`config.mk`:
```
export PLATFORM = ihp-sg13g2
export DESIGN_NAME = lms_input_pair_joiner
export DESIGN_NICKNAME = d
export VERILOG_FILES = /design/src/rtl/lms_pkg.sv /design/src/rtl/lms_pair_skid.sv /design/src/rtl/lms_input_pair_joiner.sv
export SDC_FILE = /design/constraint.sdc
export NUM_CORES = 1
export LEC_CHECK = 0
export BUFFER_PORTS_ARGS = -buffer_cell sg13g2_buf_2
export CAP_MARGIN = 20
export CORE_ASPECT_RATIO = 1.1
export CORE_MARGIN = 24
export CORE_UTILIZATION = 30
export DETAILED_ROUTE_END_ITERATION = 7
export GPL_ROUTABILITY_DRIVEN = 0
export PLACE_DENSITY = 0.52
export REMOVE_ABC_BUFFERS = 1
export SKIP_LAST_GASP = 1
export SYNTH_ARGS = -nofsm -noshare
export SYNTH_HDL_FRONTEND = slang
export SYNTH_HIERARCHICAL = 1
export SYNTH_SLANG_ARGS = --single-unit
```
`constraint.sdc`:
```
create_clock -name ce_clk -period 3.7 [get_ports ce_clk]
set_clock_uncertainty 0.15 [all_clocks]
set_input_delay 0.555 -clock ce_clk [delete_from_list [all_inputs] [get_ports ce_clk]]
set_output_delay 0.555 -clock ce_clk [all_outputs]
set_load 0.02 [all_outputs]
```
`src/rtl/lms_pkg.sv`:
```
// Shared definitions for the LMS input pair joiner: FSM states, sideband
// layout and the placement of main/aux samples inside a paired beat.
package lms_pkg;

  typedef enum logic [1:0] {
    ALIGN     = 2'd0,
    DROP_AUX  = 2'd1,
    DROP_MAIN = 2'd2
  } lms_state_t;

  // timestamp + has_time + length + eov + eob
  localparam int SIDEBAND_W = 64 + 1 + 16 + 1 + 1;

  typedef struct packed {
    logic [63:0] ts;
    logic        has_time;
    logic [15:0] length;
    logic        eov;
    logic        eob;
  } lms_sb_t;

  // Slot index of each stream inside the paired tdata (slot * ITEM_W = LSB)
  localparam int PAIR_MAIN_IDX = 0;
  localparam int PAIR_AUX_IDX  = 1;

  function automatic int pair_lsb(input int idx, input int item_w);
    return idx * item_w;
  endfunction

endpackage

```
`src/rtl/lms_pair_skid.sv`:
```
// Two-entry AXIS skid buffer. The space flag is registered so the upstream
// join logic never sees a combinational path from the downstream tready.
module lms_pair_skid #(
  parameter int DATA_W = 8
) (
  input  logic              clk,
  input  logic              rst_n,
  input  logic [DATA_W-1:0] i_data,
  input  logic              i_valid,
  output logic              o_space,
  output logic [DATA_W-1:0] o_data,
  output logic              o_valid,
  input  logic              i_ready
);

  logic [DATA_W-1:0] r_mem [2];
  logic              r_wp, r_rp, r_space;
  logic [1:0]        r_cnt;
  logic [1:0]        w_cnt_nxt;
  logic              w_push, w_pop;

  assign w_push    = i_valid & r_space;
  assign w_pop     = (r_cnt != 2'd0) & i_ready;
  assign w_cnt_nxt = r_cnt + {1'b0, w_push} - {1'b0, w_pop};

  // Storage, pointers and fill level; space is precomputed from next fill
  always_ff @(posedge clk or negedge rst_n) begin
    if (!rst_n) begin
      r_mem[0] <= '0;
      r_mem[1] <= '0;
      r_wp     <= 1'b0;
      r_rp     <= 1'b0;
      r_cnt    <= 2'd0;
      r_space  <= 1'b0;
    end else begin
      if (w_push) begin
        r_mem[r_wp] <= i_data;
        r_wp        <= ~r_wp;
      end
      if (w_pop) r_rp <= ~r_rp;
      r_cnt   <= w_cnt_nxt;
      r_space <= (w_cnt_nxt != 2'd2);
    end
  end

  assign o_data  = r_mem[r_rp];
  assign o_valid = (r_cnt != 2'd0);
  assign o_space = r_space;

endmodule

```
`src/rtl/lms_input_pair_joiner.sv`:
```
// Joins one main (x[n]) beat and one aux (d[n]) beat into a paired beat for
// the LMS core. On a tlast mismatch the output packet is closed, the lagging
// stream is drained up to its own tlast, and the event is counted.
module lms_input_pair_joiner
  import lms_pkg::*;
#(
  parameter int ITEM_W    = 32,
  parameter int ERR_CNT_W = 16
) (
  input  logic                  ce_clk,
  input  logic                  ce_rst_n,
  input  logic                  enable,
  input  logic                  err_clr,
  input  logic [ITEM_W-1:0]     s_main_tdata,
  input  logic                  s_main_tlast,
  input  logic                  s_main_tvalid,
  output logic                  s_main_tready,
  input  logic [63:0]           s_main_ttimestamp,
  input  logic                  s_main_thas_time,
  input  logic [15:0]           s_main_tlength,
  input  logic                  s_main_teov,
  input  logic                  s_main_teob,
  input  logic [ITEM_W-1:0]     s_aux_tdata,
  input  logic                  s_aux_tlast,
  input  logic                  s_aux_tvalid,
  output logic                  s_aux_tready,
  output logic [2*ITEM_W-1:0]   m_pair_tdata,
  output logic                  m_pair_tlast,
  output logic                  m_pair_tvalid,
  input  logic                  m_pair_tready,
  output logic [63:0]           m_pair_ttimestamp,
  output logic                  m_pair_thas_time,
  output logic [15:0]           m_pair_tlength,
  output logic                  m_pair_teov,
  output logic                  m_pair_teob,
  output logic [ERR_CNT_W-1:0]  err_cnt,
  output logic [1:0]            state_o
);

  localparam int MAIN_LSB = pair_lsb(PAIR_MAIN_IDX, ITEM_W);
  localparam int AUX_LSB  = pair_lsb(PAIR_AUX_IDX, ITEM_W);
  localparam int SKID_W   = 2*ITEM_W + 1 + SIDEBAND_W;

  lms_state_t             r_state, w_state_nxt;
  logic [ERR_CNT_W-1:0]   r_err_cnt;
  logic                   w_take, w_inc, w_in_tlast, w_space;
  logic [2*ITEM_W-1:0]    w_pair;
  lms_sb_t                w_sb, w_out_sb;
  logic [SKID_W-1:0]      w_skid_in, w_skid_out;

  assign w_pair[MAIN_LSB +: ITEM_W] = s_main_tdata;
  assign w_pair[AUX_LSB  +: ITEM_W] = s_aux_tdata;

  assign w_sb.ts       = s_main_ttimestamp;
  assign w_sb.has_time = s_main_thas_time;
  assign w_sb.length   = s_main_tlength;
  assign w_sb.eov      = s_main_teov;
  assign w_sb.eob      = s_main_teob;

  // State register; holds while enable is low because no beat is accepted
  always_ff @(posedge ce_clk or negedge ce_rst_n) begin
    if (!ce_rst_n) r_state <= ALIGN;
    else           r_state <= w_state_nxt;
  end

  // Join / drop decisions, input readies and next state
  always_comb begin
    w_state_nxt   = r_state;
    s_main_tready = 1'b0;
    s_aux_tready  = 1'b0;
    w_take        = 1'b0;
    w_inc         = 1'b0;
    w_in_tlast    = s_main_tlast;
    case (r_state)
      ALIGN: begin
        w_take        = enable & s_main_tvalid & s_aux_tvalid & w_space;
        s_main_tready = w_take;
        s_aux_tready  = w_take;
        if (w_take && (s_main_tlast != s_aux_tlast)) begin
          // close the output packet on whichever stream ended first
          w_inc       = 1'b1;
          w_in_tlast  = 1'b1;
          w_state_nxt = s_main_tlast ? DROP_AUX : DROP_MAIN;
        end
      end
      DROP_AUX: begin
        s_aux_tready = enable;
        if (enable && s_aux_tvalid && s_aux_tlast) w_state_nxt = ALIGN;
      end
      DROP_MAIN: begin
        s_main_tready = enable;
        if (enable && s_main_tvalid && s_main_tlast) w_state_nxt = ALIGN;
      end
      default: w_state_nxt = ALIGN;
    endcase
  end

  // Saturating misalignment counter; a clear beats a same-cycle increment
  always_ff @(posedge ce_clk or negedge ce_rst_n) begin
    if (!ce_rst_n)                        r_err_cnt <= '0;
    else if (err_clr)                     r_err_cnt <= '0;
    else if (w_inc && (r_err_cnt != '1))  r_err_cnt <= r_err_cnt + 1'b1;
  end

  assign w_skid_in = {w_pair, w_in_tlast, w_sb};

  lms_pair_skid #(.DATA_W(SKID_W)) u_skid (
    .clk     (ce_clk),
    .rst_n   (ce_rst_n),
    .i_data  (w_skid_in),
    .i_valid (w_take),
    .o_space (w_space),
    .o_data  (w_skid_out),
    .o_valid (m_pair_tvalid),
    .i_ready (m_pair_tready)
  );

  assign {m_pair_tdata, m_pair_tlast, w_out_sb} = w_skid_out;
  assign m_pair_ttimestamp = w_out_sb.ts;
  assign m_pair_thas_time  = w_out_sb.has_time;
  assign m_pair_tlength    = w_out_sb.length;
  assign m_pair_teov       = w_out_sb.eov;
  assign m_pair_teob       = w_out_sb.eob;

  assign err_cnt = r_err_cnt;
  assign state_o = r_state;

endmodule

```
# Yosys cells after proc, flatten, opt, wreduce, memory -nomap -nowiden
# Cells that the tools add are included.
# op_classes
bitwise_logic,9
muxes,20
eq_ne,8
n_lt_le_gt_ge,3
n_addsub,3
reduce_logical,11
# ops
op,count
148-bit 2-to-1 mux,4
296-bit bitwise mux,1
148-bit demux with 1-bit select,1
16-bit 2-to-1 mux,2
16-bit by 1-bit adder with 16-bit output (second input constant),1
16-bit inequality test (second input constant),1
2-bit 2-to-1 mux,4
2-bit inequality test (second input constant),4
1-bit logical AND,7
2-bit one-hot mux with 3 select lines,1
1-bit AND,5
1-bit 2-to-1 mux,5
2-bit greater-or-equal comparator (second input constant),2
1-bit NOT with 2-bit output,2
1-bit one-hot mux with 2 select lines,2
2-bit nonzero test,2
3-bit AND reduction,1
2-bit by 1-bit adder with 2-bit output,1
2-bit by 1-bit == test with 1-bit output (second input constant),1
2-bit == test (second input constant),1
2-bit logical NOT,1
2-bit by 1-bit less-than comparator with 1-bit output (second input constant),1
1-bit NOT,2
2-bit by 1-bit subtractor with 2-bit output,1
1-bit inequality test,1
# word_totals
input_bits,156
register_bits,319

# Depth between registers and ports, before layout
# Gate-level depths: netlist (run 1).
# logic_depth
depth_word,9
ltp_mapped,9

# By module
# Netlist (run 1), hierarchy kept.
# modules_own_cells
mod,n_inst,area_each_um2,cells_each
lms_pair_skid,1,24380.1,820
lms_input_pair_joiner,1,2032.1,130

# Worst setup path after synthesis (run 1)
# Ideal clock, no wire load.
# synth_path
path_type,input port to flip-flop
from,input port s_main_tvalid
to,register u_skid/r_mem[100] (netlist bit)
path_slack_ps,1922
setup_ps,118
stages,9
arrival_ps,1510
cell_sequence,and4_1 buf_2 and2_1 and2_2 nand2_2 buf_8 buf_16 buf_16 mux2_1
# synth_via
elab_chain_len,5
# synth_rtl
item,line,text
"start, declared",lms_input_pair_joiner.sv:16,"input logic s_main_tvalid,"
1-bit AND (3 in series),lms_input_pair_joiner.sv:76,w_take = enable & s_main_tvalid & s_aux_tvalid & w_space;
1-bit 2-to-1 mux,lms_input_pair_joiner.sv:74,case (r_state)
net w_take,lms_input_pair_joiner.sv:46,"logic w_take, w_inc, w_in_tlast, w_space;"
1-bit AND,lms_pair_skid.sv:22,assign w_push = i_valid & r_space;
"end signal, assigned by index",lms_pair_skid.sv:37,r_mem[r_wp] <= i_data;
"end, declared",lms_pair_skid.sv:16,logic [DATA_W-1:0] r_mem [2];
# The timed path passes the listed nets, and every way through them passes these cells.
# A chain may end at the register's enable or synchronous reset.

# Final worst setup path (run 1)
# layout_path
from,register u_skid.r_rp
to,output port m_pair_ttimestamp[58]
# layout_via
elab_chain_len,4
# layout_rtl
item,line,text
"start, declared",lms_pair_skid.sv:17,"logic r_wp, r_rp, r_space;"
"start signal, assigned",lms_pair_skid.sv:40,if (w_pop) r_rp <= ~r_rp;
1-bit NOT with 2-bit output (implied by the code),lms_pair_skid.sv:46,assign o_data = r_mem[r_rp];
148-bit 2-to-1 mux (implied by the code) (3 in series),lms_pair_skid.sv:46,
"end, declared",lms_input_pair_joiner.sv:31,"output logic [63:0] m_pair_ttimestamp,"
# Every way passes these cells. The select of a mux whose other input is x is not followed.

==> metrics.yaml, run 1 <==
pin_count: 325
drive_gt1_share_pct: 27.9
num_rows: 81
maxSlewViolCount: 0
synthMuxAreaShare_pct: 31.4
ys_types: 31
avgSynthCellArea_um2: 27.8
synth_common_cells: "mux2_1, dfrbpq_1, buf_4, buf_8"
grt_pass1_wl_mm: 81.3
r2r_start: "u_skid/o_space"
hold_depth: 1
rrSetupSlack_ns: 1.51
synth_ff_type: "dfrbpq_1"
seq_area_frac_synth_pct: 59.2
fin_crit_sh_pct: 66.0
power_density_mw_per_mm2: 466
p_sw_w: 0.00349
hp-class: "reg -> reg"
grt_pass1_vias: 10271
timing.rr.end: "u_skid/r_mem[198]"
dp.cells: 1345
synthCells: 950
cts_setup_buffers: 0
drc_errors: 0
clkPwrFrac_pct: 20.3
synth_top_cells_by_area: "dfrbpq_1, mux2_1, buf_16"
tightest_slew_ns: 0.391
ys_ff_latch: 319
area_growth_pct: 17.9
worst-setup-path-type: "reg -> out"
vias_per_cell: 6.23
start_util_pct: 30.5
drv_cap: 0
drt_iter0_drc: 300
r2r.worst_path.cells: 8
syn_area_mm2: 0.0264
setup_tns_ns: 0
cp_max_fo: 8
synth_compound_area_share_pct: 0.680
peakVddDrop_v: 0.00512
die_width_um: 331
slew_headroom_pct: 84.4
critPathArrivalTime_ns: 1.74
antenna_found_initial: 0
rsz0062_at_grt: "no"
yosys_warnings: 4
leakagePower_nw: 3700
final-hold-violation-count: 0
htree_levels: 3
startpoint_type: "flip-flop"
cts_hold_buf: 0
swShare_pct: 24.1
cts_sinks: 319
seqPwrFrac_pct: 50.7
clk_root_buffer_cell: "buf_16"
period_minus_slack_ns: 2.44
yosysMostFrequentCell: "mux2_1"
combinationalPowerShare_pct: 29.0
synth_xor_area_share_pct: 0.275
clkTransAtPathRegs_ns: 0.03
hold_path_end: "u_skid/r_wp"
cts_tree: "built"
synth.top_cell.area_share_pct: 59.2
synth_comb_area_leader: "multiplexers"
cts_made_buffers: 49
antenna_cells: 0
totalWireLength_mm: 56.8
tap_cells: 0
hp-start: "u_skid/r_wp"
clockBufferDepth: 3
grt_max_degree: 9
place.port_buffers: 324
via_count: 8692
status: "completed"
postRouteAntennaNets: 0
synthSimpleGateAreaFrac_pct: 3.03
drt_pass1_iterations: 4
crit_path_end_kind: "output port"
clkLatencyLatePin_ns: 0.28
cts_resized: 0
final_nets: 1552
yosys.area.top_type: "dfrbpq_1"
fmax_mhz: 410
finalNonFillerCells: 1395
required_ns: 2.99
overflow: 0
setup_viol: 0
p_int_w: 0.0110
die-area_mm2: 0.119
die_h_um: 359
drv_fanout: 0
routedWlPerCell_um: 40.7
core_area_mm2: 0.0866
hpwl_mm: 44.8
grt_usage_pct: 6.16
[logic make-up after synthesis]
| group | count (synthesis) |
|---|---|
| AO/OA/AOI/OAI | 18 |
| XOR/XNOR | 5 |
| buffers and inverters | 67 |
| flip-flops | 319 |
| multiplexers | 457 |
| AND/OR/NAND/NOR | 84 |
[worst max-delay path by stage]
stage	depth (start not counted)	end	startpoint
after detailed placement	9	u_skid/r_mem[154]	s_main_tvalid
after CTS	5	m_pair_tlength[15]	u_skid/r_rp
after global placement	9	u_skid/r_mem[230]	s_main_tvalid
after floorplan	5	u_skid/r_mem[148]	s_main_tvalid
final	5	m_pair_ttimestamp[58]	u_skid/r_rp
after global routing	5	m_pair_tlength[15]	u_skid/r_rp
[through the flow]
stage	total power [W]	instance area (um2)	hold slack (ns)	setup WS [ns]	util (%)
finish	0.0145	31100	0.158	1.26	36.0
floorplan	0.0105	25000	0.140	-0.271	-
CTS	0.0147	31100	0.162	1.08	36.0
detailed placement	0.0117	28900	0.156	1.15	33.4
global placement	0.0117	28900	0.158	1.20	33.4
global route	0.0152	31100	0.172	0.988	36.0
[power by group through the flow]
stage / combinational (W) / sequential (W) / clock, W
after detailed placement: 0.00429 / 0.00738 / 0
after global routing: 0.00455 / 0.00748 / 0.00312
after CTS: 0.00431 / 0.00737 / 0.00300
after floorplan: 0.00318 / 0.00735 / 0
after global placement: 0.00428 / 0.00738 / 0
final: 0.00420 / 0.00735 / 0.00295
[flip-flops by register name (all words and copies together), names as in the netlist]
register,count
u_skid/r_mem,296
err_cnt,16
state_o,2
u_skid/r_cnt,2
u_skid/o_space,1
u_skid/r_rp,1
u_skid/r_wp,1
[critical path: stages (launching register included)]
cell and delay (ns):
dfrbpq_1 0.34, buf_1 0.25, buf_1 0.27, buf_1 0.26, mux2_1 0.22, buf_2 0.11
[cells in the final DEF, fill, tap and decap left out, drive strengths merged]
cell type,n
xor2,1
nor4,4
inv,9
a21o,1
mux2,457
o21ai,2
nand2,9
a22oi,1
and4,3
nand3,8
nor2,15
buf,503
and3,6
nor3,5
a21oi,12
and2,7
or2,1
nand3b,1
a221oi,2
nand2b,1
nor2b,15
xnor2,4
nand4,9
dfrbpq,319
[layout make-up]
| type | instances | area (um2) |
|---|---|---|
| Fill cell | 5272 | 55400 |
| Sequential cell | 319 | 15600 |
| Multi-Input combinational cell | 564 | 9340 |
| Timing Repair Buffer | 454 | 3900 |
| Clock buffer | 49 | 2220 |
| Inverter | 8 | 43.5 |
| Clock inverter | 1 | 5.44 |
[routing by layer]
metal	GRT usage [%]	wire length (um)
Metal5	0	0
Metal3	12.8	33400
Metal4	0	127
Metal2	11.6	23400
Note: power is estimated with default switching activity, not from simulation.
==> run 2, diff against run 1 <==
--- a/config.mk
+++ b/config.mk
@@ -12,7 +12,7 @@
 export CORE_UTILIZATION = 30
 export DETAILED_ROUTE_END_ITERATION = 7
 export GPL_ROUTABILITY_DRIVEN = 0
-export PLACE_DENSITY = 0.52
+export PLACE_DENSITY = 0.54
 export REMOVE_ABC_BUFFERS = 1
 export SKIP_LAST_GASP = 1
 export SYNTH_ARGS = -nofsm -noshare
==> constraint.sdc (replaced) <==
create_clock -name ce_clk -period 2 [get_ports ce_clk]
set_clock_uncertainty 0.15 [all_clocks]
set_input_delay 0.3 -clock ce_clk [delete_from_list [all_inputs] [get_ports ce_clk]]
set_output_delay 0.3 -clock ce_clk [all_outputs]
set_load 0.02 [all_outputs]
==> metrics.yaml, run 2 (synthesis results as in run 1) <==
via_count: 8909  # was 8,692
setup_slack_ns: 0.264  # was 1.26 ns
startpoint_type: "flip-flop"  # unchanged
rrSetupSlack_ns: 0.31  # was 1.51 ns
status: "completed"  # unchanged
antenna_cells: 0  # unchanged
fin_util_pct: 36.7  # was 36.0%
power_density_mw_per_mm2: 852  # was 466 mW/mm2
max_flop_register: "u_skid/r_mem"  # unchanged
die_width_um: 331  # unchanged
drv_fanout: 0  # unchanged
fmax_mhz: 576
final-hold-violation-count: 0  # unchanged
htree_levels: 3  # unchanged
routedWlPerCell_um: 39.8  # was 40.7 um
metal2_length_mm: 23.6  # was 23.4 mm
antenna_found_initial: 0  # unchanged
overflow: 0  # unchanged
grt_pass1_wl_mm: 81.2  # was 81.3 mm
clkTransAtPathRegs_ns: 0.03  # about the same
drt_iter0_drc: 305  # was 300
fin_crit_sh_pct: 86.8
final_nets: 1590  # was 1,552
largest_register_ffs: 296  # unchanged
clkLatencyLatePin_ns: 0.27  # was 0.28 ns
area_growth_pct: 20.2  # was 17.9%
slew_headroom_pct: 87.5  # was 84.4%
grt_max_degree: 9  # unchanged
rsz0062_at_grt: "no"  # unchanged
hold_slack_ns: 0.0661  # was 0.158 ns
cts_made_buffers: 49  # unchanged
start_util_pct: 30.5  # unchanged
r2r_start: "state_o[0]"  # was u_skid/o_space
grt_pass1_vias: 10396  # was 10,271
drc_errors: 0  # unchanged
setup_viol: 0  # unchanged
metal4_length_um: 243  # was 127 um
drt_pass1_iterations: 4  # unchanged
cts_sinks: 319  # unchanged
cp_max_fo: 8  # unchanged
peakVddDrop_v: 0.00955  # was 0.00512 V
num_rows: 81  # unchanged
core_area_mm2: 0.0866  # unchanged
setup.worst_path.end: "m_pair_ttimestamp[39]"  # was m_pair_ttimestamp[58]
clk_root_buffer_cell: "buf_16"  # unchanged
tightest_slew_ns: 0.313  # was 0.391 ns
leakagePower_nw: 3660  # was 3700 nW
startpoint: "u_skid/r_rp"  # unchanged
pre_cts_ws_ns: 0.159  # was 1.15 ns
metal4_usage_pct: 0  # unchanged
hp-class: "in -> reg"  # was reg -> reg
grt_util_metal2_pct: 11.7  # was 11.6%
timing.rr.end: "u_skid/r_mem[151]"  # was u_skid/r_mem[198]
grt_usage_pct: 6.14  # was 6.16%
worst-setup-path-type: "reg -> out"  # unchanged
use_metal3_pct: 12.7  # was 12.8%
period_minus_slack_ns: 1.74
required_ns: 1.55  # was 2.99 ns
cts_hold_buf: 0  # unchanged
wl_metal3_mm: 33.2  # was 33.4 mm
cts_tree: "built"  # unchanged
die-area_mm2: 0.119  # unchanged
place.port_buffers: 324  # unchanged
r2r.worst_path.cells: 8  # unchanged
finalNonFillerCells: 1433  # was 1,395
critPathArrivalTime_ns: 1.29  # was 1.74 ns
dp.cells: 1383  # was 1,345
maxSlewViolCount: 0  # unchanged
pin_count: 325  # unchanged
clockBufferDepth: 3  # unchanged
mostFrequentLayoutCells: "mux2_1, buf_2, dfrbpq_1, buf_1, buf_16"  # unchanged
hpwl_mm: 45.5  # was 44.8 mm
drive_gt1_share_pct: 30.0  # was 27.9%
drv_cap: 0  # unchanged
tap_cells: 0  # unchanged
totalWireLength_mm: 57.0  # was 56.8 mm
postRouteAntennaNets: 0  # unchanged
grt-busiest-layer: "Metal3"  # unchanged
final_common_cell: "mux2_1"  # unchanged
die_h_um: 359  # unchanged
crit_path_end_kind: "output port"  # unchanged
vias_per_cell: 6.22  # was 6.23
-- run 2: cell count changes in the layout (fill, tap and decap cells not counted), sizes merged --
cell,delta
buf,+38
-- run 2: worst max-delay path, cell delays in order, from the launching register on --
cell	delay [ns]
dfrbpq_2	0.28
buf_2	0.18
buf_1	0.21
mux2_1	0.23
buf_2	0.11
-- run 2: repair_timing --
item / CTS / global route
endpoints found under the setup margin: 0 / 66
gates resized for setup: 0 / 1
setup buffers: 0 / 0
-- run 2: final cells by class --
type / instances / area (um2)
clock buffers: 49 / 2220
clock inverters: 1 / 5.44
fillers: 5291 / 54800
inverters: 8 / 43.5
multi-input cells: 564 / 9340
flip-flops and latches: 319 / 15600
repair buffers: 492 / 4490
-- run 2: metal layers --
metal | part of all wire (%) | vias up
Metal2 | 41 | 4190
Metal3 | 58 | 54
Metal5 | 0.047 | -
Metal1 | - | 4657
Metal4 | 0.43 | 8
-- run 2: worst min-delay path by stage --
stage	startpoint	endpoint	slack, ns	depth (start not counted)
2_1_floorplan	u_skid/r_wp	u_skid/r_wp	0.14	1
3_3_place_gp	u_skid/r_mem[247]	u_skid/r_mem[247]	0.16	1
3_5_place_dp	u_skid/r_wp	u_skid/r_wp	0.16	1
4_1_cts	s_main_ttimestamp[63]	u_skid/r_mem[230]	0.008	2
5_1_grt	s_main_tlength[2]	u_skid/r_mem[4]	0.005	2
6_report	s_main_tlast	state_o[1]	0.07	2
-- run 2: power breakdown --
| group | internal [W] | total (W) | switching [W] |
|---|---|---|---|
| logic | 0.00433 | 0.00798 | 0.00365 |
| clock network | 0.00357 | 0.00546 | 0.00189 |
| registers | 0.0127 | 0.0136 | 0.000949 |
-- run 2: per-stage QoR --
stage                     area, um2  TNS (ns)  total power [W]
final                         31700         0           0.0270
after global routing          31700         0           0.0282
after CTS                     31700         0           0.0273
after detailed placement      29500         0           0.0218
after global placement        29500         0           0.0218
after floorplan               25000   -595.42           0.0189
==> run 3, diff against run 2 <==
--- a/config.mk
+++ b/config.mk
@@ -7,12 +7,14 @@
 export LEC_CHECK = 0
 export BUFFER_PORTS_ARGS = -buffer_cell sg13g2_buf_2
 export CAP_MARGIN = 20
+export CELL_PAD_IN_SITES_DETAIL_PLACEMENT = 0
+export CELL_PAD_IN_SITES_GLOBAL_PLACEMENT = 1
 export CORE_ASPECT_RATIO = 1.1
 export CORE_MARGIN = 24
 export CORE_UTILIZATION = 30
 export DETAILED_ROUTE_END_ITERATION = 7
 export GPL_ROUTABILITY_DRIVEN = 0
-export PLACE_DENSITY = 0.54
+export PLACE_DENSITY = 0.59
 export REMOVE_ABC_BUFFERS = 1
 export SKIP_LAST_GASP = 1
 export SYNTH_ARGS = -nofsm -noshare
==> constraint.sdc (replaced) <==
create_clock -name ce_clk -period 2.16 [get_ports ce_clk]
set_clock_uncertainty 0.15 [all_clocks]
set_input_delay 0.324 -clock ce_clk [delete_from_list [all_inputs] [get_ports ce_clk]]
set_output_delay 0.324 -clock ce_clk [all_outputs]
set_load 0.02 [all_outputs]
==> metrics.yaml, run 3 (synthesis results as in run 1) <==
status: "completed"  # unchanged
tap_cells: 0  # unchanged
path_delay_family: "buffers and inverters"  # unchanged
htree_levels: 3  # unchanged
cts_sinks: 319  # unchanged
fin_crit_sh_pct: 88.5
drt_iter0_drc: 289  # was 305
clkLatencyLatePin_ns: 0.27  # about the same
grt_pass1_vias: 10461  # was 10,396
required_ns: 1.69  # was 1.55 ns
dp.cells: 1375  # was 1,383
peakVddDrop_v: 0.0149  # was 0.00955 V
die-area_mm2: 0.119  # unchanged
hpwl_mm: 46.2  # was 45.5 mm
worst-setup-path-type: "reg -> out"  # unchanged
drt_pass1_iterations: 4  # unchanged
totalWireLength_mm: 57.9  # was 57.0 mm
power_w: 0.0250  # was 0.0270 W
cts_resized: 0  # unchanged
antenna_cells: 0  # unchanged
metal4_length_um: 291  # was 243 um
final-hold-violation-count: 0  # unchanged
metal2_length_mm: 24.4  # was 23.6 mm
cts_tree: "built"  # unchanged
startpoint_type: "flip-flop"  # unchanged
tightest_slew_ns: 0.352  # was 0.313 ns
worst-path-buf-inv: 3  # unchanged
final_nets: 1582  # was 1,590
slowest_stage: "dfrbpq_1"  # was dfrbpq_2
clkTransAtPathRegs_ns: 0.02  # was 0.03 ns
cp_max_fo: 8  # unchanged
final_common_cell: "mux2_1"  # unchanged
rsz0062_at_grt: "no"  # unchanged
start_util_pct: 30.5  # unchanged
clockBufferDepth: 3  # unchanged
routedWlPerCell_um: 40.6  # was 39.8 um
via_count: 8722  # was 8,909
place_area_mm2: 0.0294  # was 0.0295 mm2
power_density_mw_per_mm2: 790  # was 852 mW/mm2
place.port_buffers: 324  # unchanged
vias_per_cell: 6.12  # was 6.22
drc_errors: 0  # unchanged
finalInstanceArea_mm2: 0.0317  # about the same
finalNonFillerCells: 1425  # was 1,433
drive_gt1_share_pct: 29.9  # was 30.0%
area_growth_pct: 19.9  # was 20.2%
mostFrequentLayoutCells: "mux2_1, buf_2, dfrbpq_1, buf_1, buf_16"  # unchanged
fmax_mhz: 523
fin_util_pct: 36.6  # was 36.7%
slew_headroom_pct: 86.0  # was 87.5%
crit_path_end_kind: "output port"  # unchanged
die_width_um: 331  # unchanged
overflow: 0  # unchanged
max_flop_register: "u_skid/r_mem"  # unchanged
clk_root_buffer_cell: "buf_16"  # unchanged
drv_cap: 0  # unchanged
largest_register_ffs: 296  # unchanged
postRouteAntennaNets: 0  # unchanged
die_h_um: 359  # unchanged
cts_setup_buffers: 0  # unchanged
cts_made_buffers: 49  # unchanged
drv_fanout: 0  # unchanged
antenna_found_initial: 0  # unchanged
period_minus_slack_ns: 1.91
core_area_mm2: 0.0866  # unchanged
setup_viol: 0  # unchanged
leakagePower_nw: 3680  # was 3660 nW
wl_metal3_mm: 33.2  # about the same
grt_pass1_wl_mm: 83.1  # was 81.2 mm
cpPeakStageDelay_ns: 0.39  # was 0.28 ns
grt_max_degree: 9  # unchanged
maxSlewViolCount: 0  # unchanged
critPathArrivalTime_ns: 1.44  # was 1.29 ns
hp-class: "in -> reg"  # unchanged
cts_hold_buf: 0  # unchanged
grt_usage_pct: 6.29  # was 6.14%
pin_count: 325  # unchanged
num_rows: 81  # unchanged
crit_chain: "buf_8 -> buf_1 -> mux2_1 -> buf_2"  # was buf_2 -> buf_1 -> mux2_1 -> buf_2
-- run 3: cell count changes in the layout (fill, tap and decap cells not counted), sizes merged --
cell,change
buf,-8
-- run 3: report_power, final --
group	internal, W	switching, W
Sequential	0.0117	0.000881
Combinational	0.00398	0.00339
Clock	0.00330	0.00175
Total	0.0190	0.00602
-- run 3: area by class of cell --
type	instances	area, um2
multi-input cells	564	9340
inverters	8	43.5
flip-flops and latches	319	15600
fillers	5237	54900
clock inverters	1	5.44
repair buffers	484	4420
clock buffers	49	2220
-- run 3: routing by layer --
| metal | part of all wire [%] | global-route usage, % | up-vias |
|---|---|---|---|
| Metal1 | - | - | 4634 |
| Metal3 | 57 | 12.9 | 26 |
| Metal5 | 0 | 0 | - |
| Metal2 | 42 | 12.1 | 4062 |
| Metal4 | 0.50 | 0.0431 | 0 |
-- run 3: final timing paths --
kind	startpoint	end	slack, ns	cells past startpoint
max	u_skid/r_rp	m_pair_tdata[38]	0.25	4
min	s_main_tlast	state_o[1]	0.09	2
max reg2reg	u_skid/o_space	u_skid/r_mem[211]	0.45	8
min reg2reg	u_skid/r_mem[169]	u_skid/r_mem[169]	0.16	1
max in group asynchronous	ce_rst_n	u_skid/r_mem[32]	0.72	6
min in group asynchronous	ce_rst_n	u_skid/r_mem[196]	0.40	2
-- run 3: per-stage QoR --
step | TNS (ns) | worst slack [ns] | hold slack, ns
floorplan | -534.87 | -1.58 | 0.140
global placement | 0 | 0.325 | 0.158
detailed placement | 0 | 0.280 | 0.159
CTS | 0 | 0.170 | 0.0371
global route | 0 | 0.105 | 0.0331
finish | 0 | 0.249 | 0.0888
